**src/rtl/div_repeated_sub_pkg.sv**
```systemverilog
// Shared definitions for the repeated-subtraction divider: state encodings and default width.
package div_repeated_sub_pkg;

  localparam int STATE_W       = 3;
  localparam int DEFAULT_WIDTH = 16;

  typedef enum logic [STATE_W-1:0] {
    S_IDLE   = 3'd0,
    S_LOAD_A = 3'd1,
    S_LOAD_B = 3'd2,
    S_CALC   = 3'd3,
    S_DONE   = 3'd4
  } state_t;

endpackage

```
**src/rtl/div_repeated_sub_if.sv**
```systemverilog
// Serial operand bus and result/status signals shared by the divider and its requester.
interface div_repeated_sub_if
  import div_repeated_sub_pkg::*;
#(
  parameter int WIDTH = DEFAULT_WIDTH
) ();

  logic             start;
  logic [WIDTH-1:0] data_in;
  logic [WIDTH-1:0] quotient;
  logic [WIDTH-1:0] remainder;
  logic             busy;
  logic             done;
  logic             div_zero;

  modport master (
    output start, data_in,
    input  quotient, remainder, busy, done, div_zero
  );

  modport slave (
    input  start, data_in,
    output quotient, remainder, busy, done, div_zero
  );

endinterface

```
**src/rtl/div_repeated_sub_data_path.sv**
```systemverilog
// Divider datapath: remainder (R), divisor (B) and quotient (Q) registers with subtract/compare.
module div_repeated_sub_data_path
  import div_repeated_sub_pkg::*;
#(
  parameter int WIDTH = DEFAULT_WIDTH
) (
  input  logic             clk,
  input  logic             rst,
  input  logic [WIDTH-1:0] data_in,
  input  logic             ld_r,
  input  logic             ld_b,
  input  logic             clr_q,
  input  logic             sub_r,
  input  logic             inc_q,
  output logic [WIDTH-1:0] r,
  output logic [WIDTH-1:0] q,
  output logic             geq,
  output logic             bz
);

  logic [WIDTH-1:0] b;

  always_ff @(posedge clk) begin
    if (rst) begin
      r <= '0;
      b <= '0;
      q <= '0;
    end else begin
      if (ld_r)
        r <= data_in;
      else if (sub_r)
        r <= r - b;
      if (ld_b)
        b <= data_in;
      if (clr_q)
        q <= '0;
      else if (inc_q)
        q <= q + WIDTH'(1);
    end
  end

  assign geq = (r >= b);
  assign bz  = (b == '0);

endmodule

```
**src/rtl/div_repeated_sub.sv**
```systemverilog
// Unsigned divider by repeated subtraction: serial operand load, FSM controller, datapath sub-module.
//
// state    | meaning
// S_IDLE   | waiting for start; previous results held
// S_LOAD_A | capture dividend into R
// S_LOAD_B | capture divisor into B, clear Q
// S_CALC   | subtract B from R while R >= B
// S_DONE   | results valid; wait for start to drop
module div_repeated_sub
  import div_repeated_sub_pkg::*;
#(
  parameter int WIDTH = DEFAULT_WIDTH
) (
  input logic              clk,
  input logic              rst,
  div_repeated_sub_if.slave bus
);

  state_t           state, state_nxt;
  logic             ld_r, ld_b, clr_q, sub_r, inc_q;
  logic             dz_set, dz_clr;
  logic             geq, bz;
  logic             div_zero;
  logic [WIDTH-1:0] r, q;

  div_repeated_sub_data_path #(.WIDTH(WIDTH)) u_data_path (
    .clk     (clk),
    .rst     (rst),
    .data_in (bus.data_in),
    .ld_r    (ld_r),
    .ld_b    (ld_b),
    .clr_q   (clr_q),
    .sub_r   (sub_r),
    .inc_q   (inc_q),
    .r       (r),
    .q       (q),
    .geq     (geq),
    .bz      (bz)
  );

  always_ff @(posedge clk) begin
    if (rst)
      state <= S_IDLE;
    else
      state <= state_nxt;
  end

  always_ff @(posedge clk) begin
    if (rst)
      div_zero <= 1'b0;
    else if (dz_clr)
      div_zero <= 1'b0;
    else if (dz_set)
      div_zero <= 1'b1;
  end

  always_comb begin
    state_nxt = state;
    ld_r      = 1'b0;
    ld_b      = 1'b0;
    clr_q     = 1'b0;
    sub_r     = 1'b0;
    inc_q     = 1'b0;
    dz_set    = 1'b0;
    dz_clr    = 1'b0;
    case (state)
      S_IDLE: begin
        if (bus.start)
          state_nxt = S_LOAD_A;
      end
      S_LOAD_A: begin
        ld_r      = 1'b1;
        dz_clr    = 1'b1;
        state_nxt = S_LOAD_B;
      end
      S_LOAD_B: begin
        ld_b      = 1'b1;
        clr_q     = 1'b1;
        state_nxt = S_CALC;
      end
      S_CALC: begin
        // Zero divisor wins over the compare, which would otherwise loop forever.
        if (bz) begin
          dz_set    = 1'b1;
          state_nxt = S_DONE;
        end else if (geq) begin
          sub_r = 1'b1;
          inc_q = 1'b1;
        end else begin
          state_nxt = S_DONE;
        end
      end
      S_DONE: begin
        if (!bus.start)
          state_nxt = S_IDLE;
      end
      default: state_nxt = S_IDLE;
    endcase
  end

  assign bus.quotient  = q;
  assign bus.remainder = r;
  assign bus.busy      = (state == S_LOAD_A) || (state == S_LOAD_B) || (state == S_CALC);
  assign bus.done      = (state == S_DONE);
  assign bus.div_zero  = div_zero;

endmodule
```
**src/flat_wrapper.sv**
```systemverilog
// flat-port wrapper written by rule: the top's interface ports become plain ports
module div_repeated_sub_flat import div_repeated_sub_pkg::*;
#(
  parameter int WIDTH = DEFAULT_WIDTH
)
  (clk, rst, bus_start, bus_data_in, bus_quotient, bus_remainder, bus_busy, bus_done, bus_div_zero);
  div_repeated_sub_if #(.WIDTH(WIDTH)) bus_i ();
  input logic clk;
  input logic rst;
  input wire logic [$bits(bus_i.start)-1:0] bus_start;
  input wire logic [$bits(bus_i.data_in)-1:0] bus_data_in;
  output wire logic [$bits(bus_i.quotient)-1:0] bus_quotient;
  output wire logic [$bits(bus_i.remainder)-1:0] bus_remainder;
  output wire logic [$bits(bus_i.busy)-1:0] bus_busy;
  output wire logic [$bits(bus_i.done)-1:0] bus_done;
  output wire logic [$bits(bus_i.div_zero)-1:0] bus_div_zero;
  assign bus_i.start = bus_start;
  assign bus_i.data_in = bus_data_in;
  assign bus_quotient = bus_i.quotient;
  assign bus_remainder = bus_i.remainder;
  assign bus_busy = bus_i.busy;
  assign bus_done = bus_i.done;
  assign bus_div_zero = bus_i.div_zero;
  div_repeated_sub #(.WIDTH(WIDTH)) u_core (.clk(clk), .rst(rst), .bus(bus_i));
endmodule
```
**config.mk**
```make
export PLATFORM = ihp-sg13g2
export DESIGN_NAME = div_repeated_sub_flat
export DESIGN_NICKNAME = d
export VERILOG_FILES = /design/src/rtl/div_repeated_sub_pkg.sv /design/src/rtl/div_repeated_sub_if.sv /design/src/rtl/div_repeated_sub_data_path.sv /design/src/rtl/div_repeated_sub.sv /design/src/flat_wrapper.sv
export SDC_FILE = /design/constraint.sdc
export NUM_CORES = 1
export LEC_CHECK = 0
export ABC_AREA = 1
export CAP_MARGIN = 20
export CELL_PAD_IN_SITES_DETAIL_PLACEMENT = 0
export CELL_PAD_IN_SITES_GLOBAL_PLACEMENT = 1
export CORE_UTILIZATION = 30
export DETAILED_ROUTE_END_ITERATION = 10
export DONT_BUFFER_PORTS = 1
export PLACE_DENSITY_LB_ADDON = 0.2
export SLEW_MARGIN = 20
export SYNTH_ARGS = -nofsm -noshare
export SYNTH_HDL_FRONTEND = slang
export SYNTH_SLANG_ARGS = --single-unit
```
**constraint.sdc**
```tcl
create_clock -name clk -period 1.85 [get_ports clk]
set_input_delay 0.37 -clock clk [delete_from_list [all_inputs] [get_ports clk]]
set_output_delay 0.37 -clock clk [all_outputs]
set_load 0.01 [all_outputs]
```
==> reports/metrics.csv, run 1 <==
stage;metric;value;unit
run_status;status;complete, but fails checks;
run_status;failing checks;setup timing;
layout;Reg area;0.00255;sq mm
route;Antenna Violating Nets Remaining;0;
grt;initial antenna violation count;0;
clock_tree;clock sinks;52;
clock_tree;Skew-Pair Late Insertion Delay;0.18;ns
layout;Layout area overhead;28.2;%
timing;worst rel slew slack;88.5;%
worst_setup_path;Worst Reg-to-Reg Cells;24;
logic_synthesis;Mapped Cells;424;
worst_setup_path;r2r endpoint;u_core.u_data_path.r[6];
place;placed inst area;0.00648;sq mm
worst_setup_path;reg-to-reg slack, setup;-0.06;ns
hold_path;Hold Startpoint;rst;
timing;fmax;0.524;GHz
worst_setup_path;WP data arrival;1.97;ns
timing;max-fanout violation count;0;
die;# Taps;0;
logic_synthesis;cell area after synthesis;0.00585;sq mm
die;die height;175;um
layout;share of layout cells above drive strength 1;15.6;%
clock_tree;CTS tree;done;
die;IO Pins;54;
layout;most frequent cells in the layout;buf_1, nor2_1, tiehi;
place;Inst Count DP;508;
logic_synthesis;Yosys Warn Count;1;
place;DP Worst Slack;-0.107;ns
layout;Filler cells;1254;
layout;Final nets;619;
logic_synthesis;synthesized flop and latch total;52;
layout;Post-Layout Cell Count;602;
layout;diodes inserted;0;
clock_tree;CTS Buf Count;9;
flow_run;max-cap violations;0;
timing;Final period util;103;%
power_and_ir_drop;Power, Total;4.23;mW
logic_synthesis;Most used DFF post-synth;dfrbpq_1;
worst_setup_path;CP startpoint kind;flip-flop;
timing;Clock Skews;0.00360;ns
power_and_ir_drop;P_leak;740;nW
place;port bufs;0;
grt;vias in the first global route;3222;
clock_tree;clk root buf;buf_8;
route;Vias/cell;5.22;
clock_tree;deepest clock path buffer count;2;
layout;multi-input logic area;0.00298;sq mm
die;Cell Rows;36;
timing;Hold WS;0.242;ns
grt;first-pass GRT wire length;20.7;mm
route;Iter 0 DRT Violations;190;
hold_path;hold endpoint;u_core.state[1];
timing;setup slack after layout;-0.0572;ns
worst_setup_path;Critical Path End Type;flip-flop;
clock_tree;hold buffer count at CTS;0;
hold_path;Hold Path Stages;1;
worst_setup_path;critical path type;reg2reg;
clock_tree;CTS clk-pin slew, worst paths;0.03;ns
worst_setup_path;WP data required;1.91;ns
route;Pre-antenna DRT Iters;4;
worst_setup_path;CP Max Fanout;8;
timing;Min Clock Period, post-route;1.91;ns
grt;global router's overall resource usage;6.09;%
route;drt wl/cell;21.9;um
route;via count;3141;
die;die area;0.0305;sq mm
route;DRC viols;0;
logic_synthesis;Mapped Avg Cell Area;13.8;sq um
layout;final instance area;0.00750;sq mm
logic_synthesis;sequential-to-total area share from yosys stat;43.6;%
timing;worst slew pin tran;0.288;ns
route;Post-Route WL;13.2;mm
die;core area;0.0189;sq mm
grt;remaining global-route overflow;0;
place;gpl congestion;0.488;
worst_setup_path;reg-to-reg startpoint;u_core.u_data_path.b[0];
clock_tree;H-tree levels;3;
timing;Max Slew Vio Count;0;
layout;commonest non-fill, non-tap cell in the layout;buf_1;
power_and_ir_drop;pwr dens;564;mW/mm^2
logic_synthesis;Synth cell types;29;
hold_path;Hold Path Class;in2reg;
die;Initial Utilization;30.9;%
timing;count of final hold-check violations;0;
die;die width;175;um
timing;setup TNS;-0.746;ns
timing;setup violators final;25;
grt;largest net degree at the start of global routing;13;
place;dpl hpwl;9.65;mm
timing;RSZ-0062 raised after global routing;true;
layout;Final Core Density;39.6;%
power_and_ir_drop;Peak VDD IR;17600;uV
final cells by class:
type,instances,area share [%]
multi-input cells,309,39.8
flip-flops and latches,52,34.0
repair buffers,127,14.4
tie cells,52,5.03
inverters,49,3.68
clock buffers,9,2.83
clock inverters,4,0.290
worst max-delay path by stage:
stage,start,to,slack (ns),cells after the start
global placement,u_core.u_data_path.b[0],u_core.u_data_path.q[9],-0.08,24
finish,u_core.u_data_path.b[0],u_core.u_data_path.r[6],-0.06,24
detailed placement,u_core.u_data_path.b[0],u_core.u_data_path.q[9],-0.11,24
floorplan,u_core.u_data_path.r[0],u_core.u_data_path.r[13],0.09,24
global route,u_core.u_data_path.b[1],u_core.u_data_path.q[7],-0.23,24
CTS,u_core.u_data_path.b[1],u_core.u_data_path.r[6],-0.02,24
registers in the layout (all words and copies together), names as in the netlist:
name,cells
u_core.u_data_path.b,16
u_core.u_data_path.q,16
u_core.u_data_path.r,16
u_core.state,3
u_core.bus.div_zero,1
what timing repair did:
item	4_1_cts	5_1_grt
endpoints found under the setup margin	28	35
pin swaps	4	18
setup buffers	86	8
resized for setup	7	31
power by group:
part | total (mW) | switching, mW | internal [mW]
sequential | 1.81 | 0.0892 | 1.72
combinational | 1.77 | 0.932 | 0.838
clock | 0.651 | 0.286 | 0.365
layer usage:
metal   global-route usage (%)  wire length (um)
Metal2                    15.2              6940
Metal3                    9.74              5980
Metal4                       0               277
Metal5                       0                 0
Yosys cell counts (8+ instances only):
library cell | instances | share of area, %
buf_1 | 9 | 1.1
a21oi_2 | 9 | 2.2
nor2b_1 | 24 | 3.7
inv_1 | 46 | 4.3
dfrbpq_1 | 52 | 44
nor3_2 | 8 | 2.2
o21ai_1 | 33 | 5.1
xnor2_1 | 10 | 2.5
nand2_2 | 19 | 3.5
nand3_1 | 19 | 2.9
a21oi_1 | 42 | 6.5
nor2_1 | 56 | 7.0
nand2_1 | 51 | 6.3
nor3_1 | 10 | 1.6
critical path, stage by stage, from the launching register on:
cell	delay, ns
dfrbpq_2	0.19
inv_4	0.03
nor2_2	0.03
o21ai_1	0.14
nand2_2	0.08
nand2_2	0.05
nand2_2	0.06
nand2_2	0.05
nand2_2	0.05
nand2_2	0.04
nand3_1	0.09
nand2_1	0.07
nand3_1	0.11
nand2_2	0.06
nand2_2	0.05
nand2_2	0.04
nand2_2	0.05
nand2_2	0.04
nand2_2	0.07
nand2_2	0.04
nand2b_2	0.09
nand2_2	0.08
buf_8	0.10
nand3_1	0.10
nor2b_1	0.09
kinds of logic after synthesis:
logic type	Yosys count	share of synthesized area, %
AND/OR/NAND/NOR	211	31.6
AO/OA/AOI/OAI	85	14.1
buffers and inverters	62	7.45
flip-flops	52	43.6
XOR/XNOR	13	3.23
other	1	0.124
(Power assumes the default switching activity.)
==> run 2, diff against run 1 <==
--- a/config.mk
+++ b/config.mk
@@ -7,4 +7,5 @@
 export LEC_CHECK = 0
 export ABC_AREA = 1
+export BUFFER_PORTS_ARGS = -buffer_cell sg13g2_buf_4
 export CAP_MARGIN = 20
 export CELL_PAD_IN_SITES_DETAIL_PLACEMENT = 0
@@ -12,6 +13,6 @@
 export CORE_UTILIZATION = 30
 export DETAILED_ROUTE_END_ITERATION = 10
-export DONT_BUFFER_PORTS = 1
 export PLACE_DENSITY_LB_ADDON = 0.2
+export SKIP_LAST_GASP = 1
 export SLEW_MARGIN = 20
 export SYNTH_ARGS = -nofsm -noshare
==> constraint.sdc (replaced) <==
create_clock -name clk -period 1.85 [get_ports clk]
set_input_delay 0.0925 -clock clk [delete_from_list [all_inputs] [get_ports clk]]
set_output_delay 0.0925 -clock clk [all_outputs]
set_load 0.01 [all_outputs]
==> run 2 against run 1 <==
The flow still finishes with violations (setup timing). Count of clock-buffer cells in the layout stayed put. Final area rose by 7.0%. Clock power increased by 2%. Non-clock buffer count grew 7. Total power shrank 4.9%. Hold slack got worse by 0.17 ns. Cell count up 1.2%. Utilization up 2.8 points. Die area is the same. Critical path depth did not move. Via count decreased by 1.3%.
==> reports/metrics.csv, run 2 (synthesis results as in run 1) <==
stage;metric;value;unit;change
grt;remaining global-route overflow;0;;unchanged
worst_setup_path;CP max-delay cell;dfrbpq_2;;unchanged
power_and_ir_drop;pwr dens;502;mW/mm^2;was 564 mW/mm^2
timing;Min Clock Period, post-route;1.91;ns;about the same
die;die width;175;um;unchanged
clock_tree;clk root buf;buf_8;;unchanged
route;drt wl/cell;21.5;um;was 21.9 um
clock_tree;CTS Buf Count;9;;unchanged
worst_setup_path;Critical Path End Type;flip-flop;;unchanged
route;Vias/cell;5.09;;was 5.22
timing;setup slack after layout;-0.0553;ns;was -0.0572 ns
worst_setup_path;CP startpoint kind;flip-flop;;unchanged
power_and_ir_drop;Peak VDD IR;17500;uV;was 17600 uV
grt;vias in the first global route;3108;;was 3222
power_and_ir_drop;Cell Int Power;2.80;mW;was 2.92 mW
timing;max-fanout violation count;0;;unchanged
timing;count of final hold-check violations;0;;unchanged
grt;largest net degree at the start of global routing;9;;was 13
die;die area;0.0305;sq mm;unchanged
clock_tree;H-tree levels;3;;unchanged
die;Initial Utilization;30.9;%;unchanged
die;die height;175;um;unchanged
place;port bufs;53;;was 0
timing;Max Slew Vio Count;0;;unchanged
hold_path;Hold Startpoint;rst;;unchanged
timing;fmax;0.525;GHz;was 0.524 GHz
route;DRC viols;0;;unchanged
power_and_ir_drop;Seq pwr share;44.6;%;was 42.8%
worst_setup_path;reg-to-reg startpoint;u_core.u_data_path.b[0];;unchanged
run_status;status;complete, but fails checks;;unchanged
flow_run;max-cap violations;0;;unchanged
worst_setup_path;Top cell by count, worst path;buf_1;;was nand2_2
clock_tree;CTS tree;done;;unchanged
clock_tree;Skew-Pair Late Insertion Delay;0.18;ns;about the same
grt;global router's overall resource usage;5.80;%;was 6.09%
place;gpl congestion;0.494;;was 0.488
route;Post-Route WL;13.1;mm;was 13.2 mm
worst_setup_path;r2r endpoint;u_core.u_data_path.r[2];;was u_core.u_data_path.r[6]
timing;Clock Skews;0.00329;ns;was 0.00360 ns
timing;Final period util;103;%;about the same
grt;first-pass GRT wire length;20.0;mm;was 20.7 mm
layout;share of layout cells above drive strength 1;26.4;%;was 15.6%
clock_tree;clock sinks;52;;unchanged
hold_path;Hold Path Stages;2;;was 1
power_and_ir_drop;switch share;30.5;%;was 30.9%
timing;setup violators final;17;;was 25
layout;Layout area overhead;37.2;%;was 28.2%
route;Pre-antenna DRT Iters;4;;unchanged
clock_tree;deepest clock path buffer count;2;;unchanged
route;via count;3100;;was 3141
route;Iter 0 DRT Violations;176;;was 190
hold_path;Hold Path Class;in2reg;;unchanged
layout;Largest regs;u_core.u_data_path.b (16), u_core.u_data_path.q (16), u_core.u_data_path.r (16);;unchanged
place;DP Worst Slack;-0.0539;ns;was -0.107 ns
worst_setup_path;CP Max Fanout;3;;was 8
die;IO Pins;54;;unchanged
die;core area;0.0189;sq mm;unchanged
timing;worst rel slew slack;88.4;%;was 88.5%
worst_setup_path;slowest stage delay, CP;0.19;ns;about the same
hold_path;hold endpoint;u_core.u_data_path.r[4];;was u_core.state[1]
clock_tree;hold buffer count at CTS;0;;unchanged
worst_setup_path;critical path type;reg2reg;;unchanged
worst_setup_path;WP data required;1.91;ns;about the same
grt;initial antenna violation count;0;;unchanged
place;Inst Count DP;553;;was 508
worst_setup_path;WP data arrival;1.96;ns;was 1.97 ns
run_status;failing checks;setup timing;;unchanged
timing;worst slew pin tran;0.290;ns;was 0.288 ns
layout;diodes inserted;0;;unchanged
timing;RSZ-0062 raised after global routing;true;;unchanged
layout;most frequent cells in the layout;buf_1, buf_4, nor2_1;;was buf_1, nor2_1, tiehi
power_and_ir_drop;clock power share;16.5;%;was 15.4%
power_and_ir_drop;Logic pwr share;38.9;%;was 41.8%
power_and_ir_drop;P_leak;714;nW;was 740 nW
die;Cell Rows;36;;unchanged
place;dpl hpwl;10.0;mm;was 9.65 mm
layout;commonest non-fill, non-tap cell in the layout;buf_1;;unchanged
clock_tree;CTS clk-pin slew, worst paths;0.03;ns;about the same
layout;Post-Layout Cell Count;609;;was 602
worst_setup_path;Worst Reg-to-Reg Cells;24;;unchanged
layout;Final Core Density;42.4;%;was 39.6%
route;Antenna Violating Nets Remaining;0;;unchanged
worst_setup_path;reg-to-reg slack, setup;-0.06;ns;about the same
layout;Final nets;626;;was 619
die;# Taps;0;;unchanged
worst_setup_path;crit-path cells;inv_4, nor2_2, o21ai_1, buf_1, buf_1, buf_1, buf_1, buf_1, buf_1, buf_1, buf_1, buf_1, buf_1, buf_1, buf_1, buf_1, buf_1, buf_1, buf_1, buf_1, or2_1, nand3_1, nand3_1, nor2b_1;;was inv_4, nor2_2, o21ai_1, nand2_2, nand2_2, nand2_2, nand2_2, nand2_2, nand2_2, nand3_1, nand2_1, nand3_1, nand2_2, nand2_2, nand2_2, nand2_2, nand2_2, nand2_2, nand2_2, nand2b_2, nand2_2, buf_8, nand3_1, nor2b_1
power_and_ir_drop;P_sw;1.23;mW;was 1.31 mW
[run 2: changes by cell type in the layout (fill, tap and decap cells not counted), sizes merged]
cell / previous run / this run
buf: 136 / 143
[run 2: layer usage]
metal	global-route usage, %	up-vias	wire length (um)	part of all wire [%]
Metal1	-	1720	-	-
Metal3	9.63	55	5910	45
Metal4	0	2	409	3.1
Metal2	14.1	1323	6800	52
Metal5	0	-	0	0
[run 2: worst max path at each step]
stage                            start                       end  slack [ns]  depth (start not counted)
3_3_place_gp   u_core.u_data_path.b[0]  u_core.u_data_path.r[15]       -0.05                         24
5_1_grt        u_core.u_data_path.b[0]  u_core.u_data_path.q[15]       -0.21                         25
3_5_place_dp   u_core.u_data_path.b[0]  u_core.u_data_path.r[15]       -0.05                         24
4_1_cts        u_core.u_data_path.b[1]   u_core.u_data_path.r[3]       0.003                         24
6_report       u_core.u_data_path.b[0]   u_core.u_data_path.r[2]       -0.06                         24
2_1_floorplan  u_core.u_data_path.r[0]  u_core.u_data_path.r[13]        0.09                         24
[run 2: timing repair]
action                     in CTS  in global routing
setup buffers                  25                 20
pin swaps                       1                 15
gates resized for setup         4                 45
setup endpoints to repair      11                 35
[run 2: cell type report]
type | count | area, sq um
Fill cell | 1252 | 10900
Multi-Input combinational cell | 309 | 3030
Sequential cell | 52 | 2550
Timing Repair Buffer | 134 | 1560
Tie cell | 52 | 377
Inverter | 49 | 276
Clock buffer | 9 | 212
Clock inverter | 4 | 21.8
[run 2: worst max-delay path, delay by kind of cell, from the launching register on]
family,cells,cell delay [ns]
buffers and inverters,18,1.12
AO/OA/AOI/OAI,1,0.14
AND/OR/NAND/NOR,5,0.33
flip-flops,1,0.19
[run 2: stage by stage]
stage | area [sq um] | hold slack (ns) | setup TNS (ns) | power (mW)
4_1_cts | 7620 | 0.0606 | 0 | 3.89
5_1_grt | 8030 | 0.0635 | -5.87 | 4.28
2_1_floorplan | 6220 | 0.151 | 0 | 2.71
3_5_place_dp | 7190 | 0.256 | -0.121 | 3.15
6_report | 8030 | 0.0721 | -0.241 | 4.03
3_3_place_gp | 7190 | 0.250 | -0.0473 | 3.16
[run 2: power groups by stage]
stage	sequential [mW]	combinational, mW	clock, mW
after floorplan	1.81	0.902	0
after global placement	1.81	1.35	0
after detailed placement	1.81	1.34	0
after CTS	1.80	1.41	0.686
after global routing	1.81	1.74	0.726
final	1.80	1.57	0.663
==> run 3, diff against run 2 <==
CORE_ASPECT_RATIO = 0.75   (was not set)
==> run 3 against run 2 <==
The run still ends with setup timing unresolved. Sequential cell count unchanged. Cell count up 2.8%. Utilization grew 0.80 points. Maximum frequency is 0.79% higher. Count of clock-buffer cells in the layout stayed put. Critical path depth is 1 lower. Sequential power about the same. Clock power is essentially flat. Total power rose by 3.5%. Sequential share of layout area decreased by 0.43 points. Critical endpoint is now u_core.u_data_path.r[3].
==> reports/metrics.csv, run 3 (synthesis results as in run 1) <==
stage;metric;value;unit;change
route;Vias/cell;5.00;;was 5.09
worst_setup_path;critical path type;reg2reg;;unchanged
worst_setup_path;WP data required;1.91;ns;about the same
clock_tree;hold buffer count at CTS;0;;unchanged
timing;max-fanout violation count;0;;unchanged
die;IO Pins;54;;unchanged
route;drt wl/cell;20.5;um;was 21.5 um
grt;remaining global-route overflow;0;;unchanged
clock_tree;H-tree levels;3;;unchanged
timing;RSZ-0062 raised after global routing;true;;unchanged
die;# Taps;0;;unchanged
layout;diodes inserted;0;;unchanged
timing;count of final hold-check violations;0;;unchanged
place;DP Worst Slack;-0.0256;ns;was -0.0539 ns
die;core area;0.0188;sq mm;was 0.0189 sq mm
die;Cell Rows;31;;was 36
worst_setup_path;reg-to-reg slack, setup;-0.04;ns;was -0.06 ns
run_status;failing checks;setup timing;;unchanged
die;die height;156;um;was 175 um
worst_setup_path;crit-path cells;inv_4, nor2_2, o21ai_1, nand2_2, nand2_2, buf_2, buf_1, buf_1, buf_1, buf_1, buf_1, buf_1, buf_1, buf_1, buf_1, buf_1, buf_1, buf_1, buf_1, nor2_1, nand3b_1, nand3_1, nor2b_1;;was inv_4, nor2_2, o21ai_1, buf_1, buf_1, buf_1, buf_1, buf_1, buf_1, buf_1, buf_1, buf_1, buf_1, buf_1, buf_1, buf_1, buf_1, buf_1, buf_1, buf_1, or2_1, nand3_1, nand3_1, nor2b_1
power_and_ir_drop;P_leak;707;nW;was 714 nW
timing;Min Clock Period, post-route;1.89;ns;was 1.91 ns
worst_setup_path;Top cell by count, worst path;buf_1;;unchanged
die;die width;196;um;was 175 um
route;DRC viols;0;;unchanged
worst_setup_path;Critical Path End Type;flip-flop;;unchanged
grt;vias in the first global route;3306;;was 3108
route;Antenna Violating Nets Remaining;0;;unchanged
worst_setup_path;CP Max Fanout;2;;was 3
power_and_ir_drop;Power, Total;4.17;mW;was 4.03 mW
timing;Final period util;102;%;was 103%
timing;setup violators final;14;;was 17
place;port bufs;53;;unchanged
clock_tree;CTS clk-pin slew, worst paths;0.03;ns;about the same
grt;global router's overall resource usage;5.84;%;was 5.80%
grt;largest net degree at the start of global routing;9;;unchanged
worst_setup_path;CP startpoint kind;flip-flop;;unchanged
layout;most frequent cells in the layout;buf_1, buf_4, tiehi;;was buf_1, buf_4, nor2_1
worst_setup_path;slowest stage delay, CP;0.19;ns;about the same
place;dpl hpwl;9.75;mm;was 10.0 mm
route;Post-Route WL;12.8;mm;was 13.1 mm
worst_setup_path;CP max-delay cell;dfrbpq_2;;unchanged
grt;first-pass GRT wire length;20.3;mm;was 20.0 mm
route;Pre-antenna DRT Iters;4;;unchanged
clock_tree;deepest clock path buffer count;2;;unchanged
clock_tree;clock sinks;52;;unchanged
clock_tree;clk root buf;buf_8;;unchanged
clock_tree;CTS Buf Count;9;;unchanged
route;via count;3131;;was 3100
timing;Max Slew Vio Count;0;;unchanged
timing;worst slew pin tran;0.314;ns;was 0.290 ns
route;Iter 0 DRT Violations;160;;was 176
timing;Clock Skews;0.00412;ns;was 0.00329 ns
grt;initial antenna violation count;0;;unchanged
layout;commonest non-fill, non-tap cell in the layout;buf_1;;unchanged
place;gpl congestion;0.484;;was 0.494
layout;share of layout cells above drive strength 1;26.4;%;about the same
hold_path;Hold Path Class;in2reg;;unchanged
die;Initial Utilization;31.0;%;was 30.9%
timing;fmax;0.529;GHz;was 0.525 GHz
layout;Final nets;643;;was 626
power_and_ir_drop;pwr dens;512;mW/mm^2;was 502 mW/mm^2
power_and_ir_drop;Peak VDD IR;19500;uV;was 17500 uV
worst_setup_path;Top delay family on crit path;buffers and inverters;;unchanged
flow_run;max-cap violations;0;;unchanged
timing;setup slack after layout;-0.0405;ns;was -0.0553 ns
clock_tree;CTS tree;done;;unchanged
worst_setup_path;Critical path buffers and inverters;15;;was 18
worst_setup_path;WP data arrival;1.95;ns;was 1.96 ns
timing;worst rel slew slack;87.5;%;was 88.4%
layout;Layout area overhead;39.1;%;was 37.2%
die;die area;0.0306;sq mm;was 0.0305 sq mm
run_status;status;complete, but fails checks;;unchanged
layout;Largest regs;u_core.u_data_path.b (16), u_core.u_data_path.q (16), u_core.u_data_path.r (16);;unchanged
clock_tree;Skew-Pair Late Insertion Delay;0.18;ns;about the same
==> run 3: cell types whose count changed in the layout (fill, tap and decap cells not counted), sizes merged <==
cell / delta
buf: +17
==> run 3: repair_timing <==
action                     CTS  global route
resized for setup            7            51
pin swaps                    5            11
setup endpoints to repair   13            35
setup buffers               44            17
cloned                       0             0
==> run 3: layer usage <==
layer	share of wire, %	vias up	routed length (um)	GRT usage [%]
Metal3	47	39	6030	10.3
Metal1	-	1754	-	-
Metal2	51	1338	6580	13.4
Metal4	1.6	0	211	0.0745
Metal5	0	-	0	0
==> run 3: report_power, final <==
| group | internal [mW] | total [mW] | switching (mW) |
|---|---|---|---|
| combinational | 0.808 | 1.71 | 0.902 |
| sequential | 1.72 | 1.80 | 0.0771 |
| clock | 0.365 | 0.660 | 0.294 |
==> run 3: final cells by class <==
cell class                 count  area (sq um)
fill                        1221         10700
multi-input combinational    309          3030
sequential                    52          2550
timing repair buffer         151          1660
tie                           52           377
inverter                      49           276
clock buffer                   9           212
clock inverter                 4          21.8
==> run 3: metrics by stage <==
step	instances	hold slack [ns]	TNS, ns	utilization [%]	cell area [sq um]
floorplan	475	0.151	0	-	6220
global placement	556	0.246	0	38.1	7180
detailed placement	556	0.247	-0.0477	38.1	7180
CTS	613	0.0418	-0.000996	41.2	7770
global route	626	0.0382	-5.77	43.2	8130
finish	626	0.0552	-0.226	43.2	8130
==> run 3: worst paths after layout <==
check,startpoint,endpoint,cells after the start
hold reg to reg,u_core.u_data_path.q[3],u_core.u_data_path.q[3],2
hold / removal,rst,u_core.state[0],2
setup / recovery,u_core.u_data_path.b[0],u_core.u_data_path.r[3],23
setup reg to reg,u_core.u_data_path.b[0],u_core.u_data_path.r[3],23
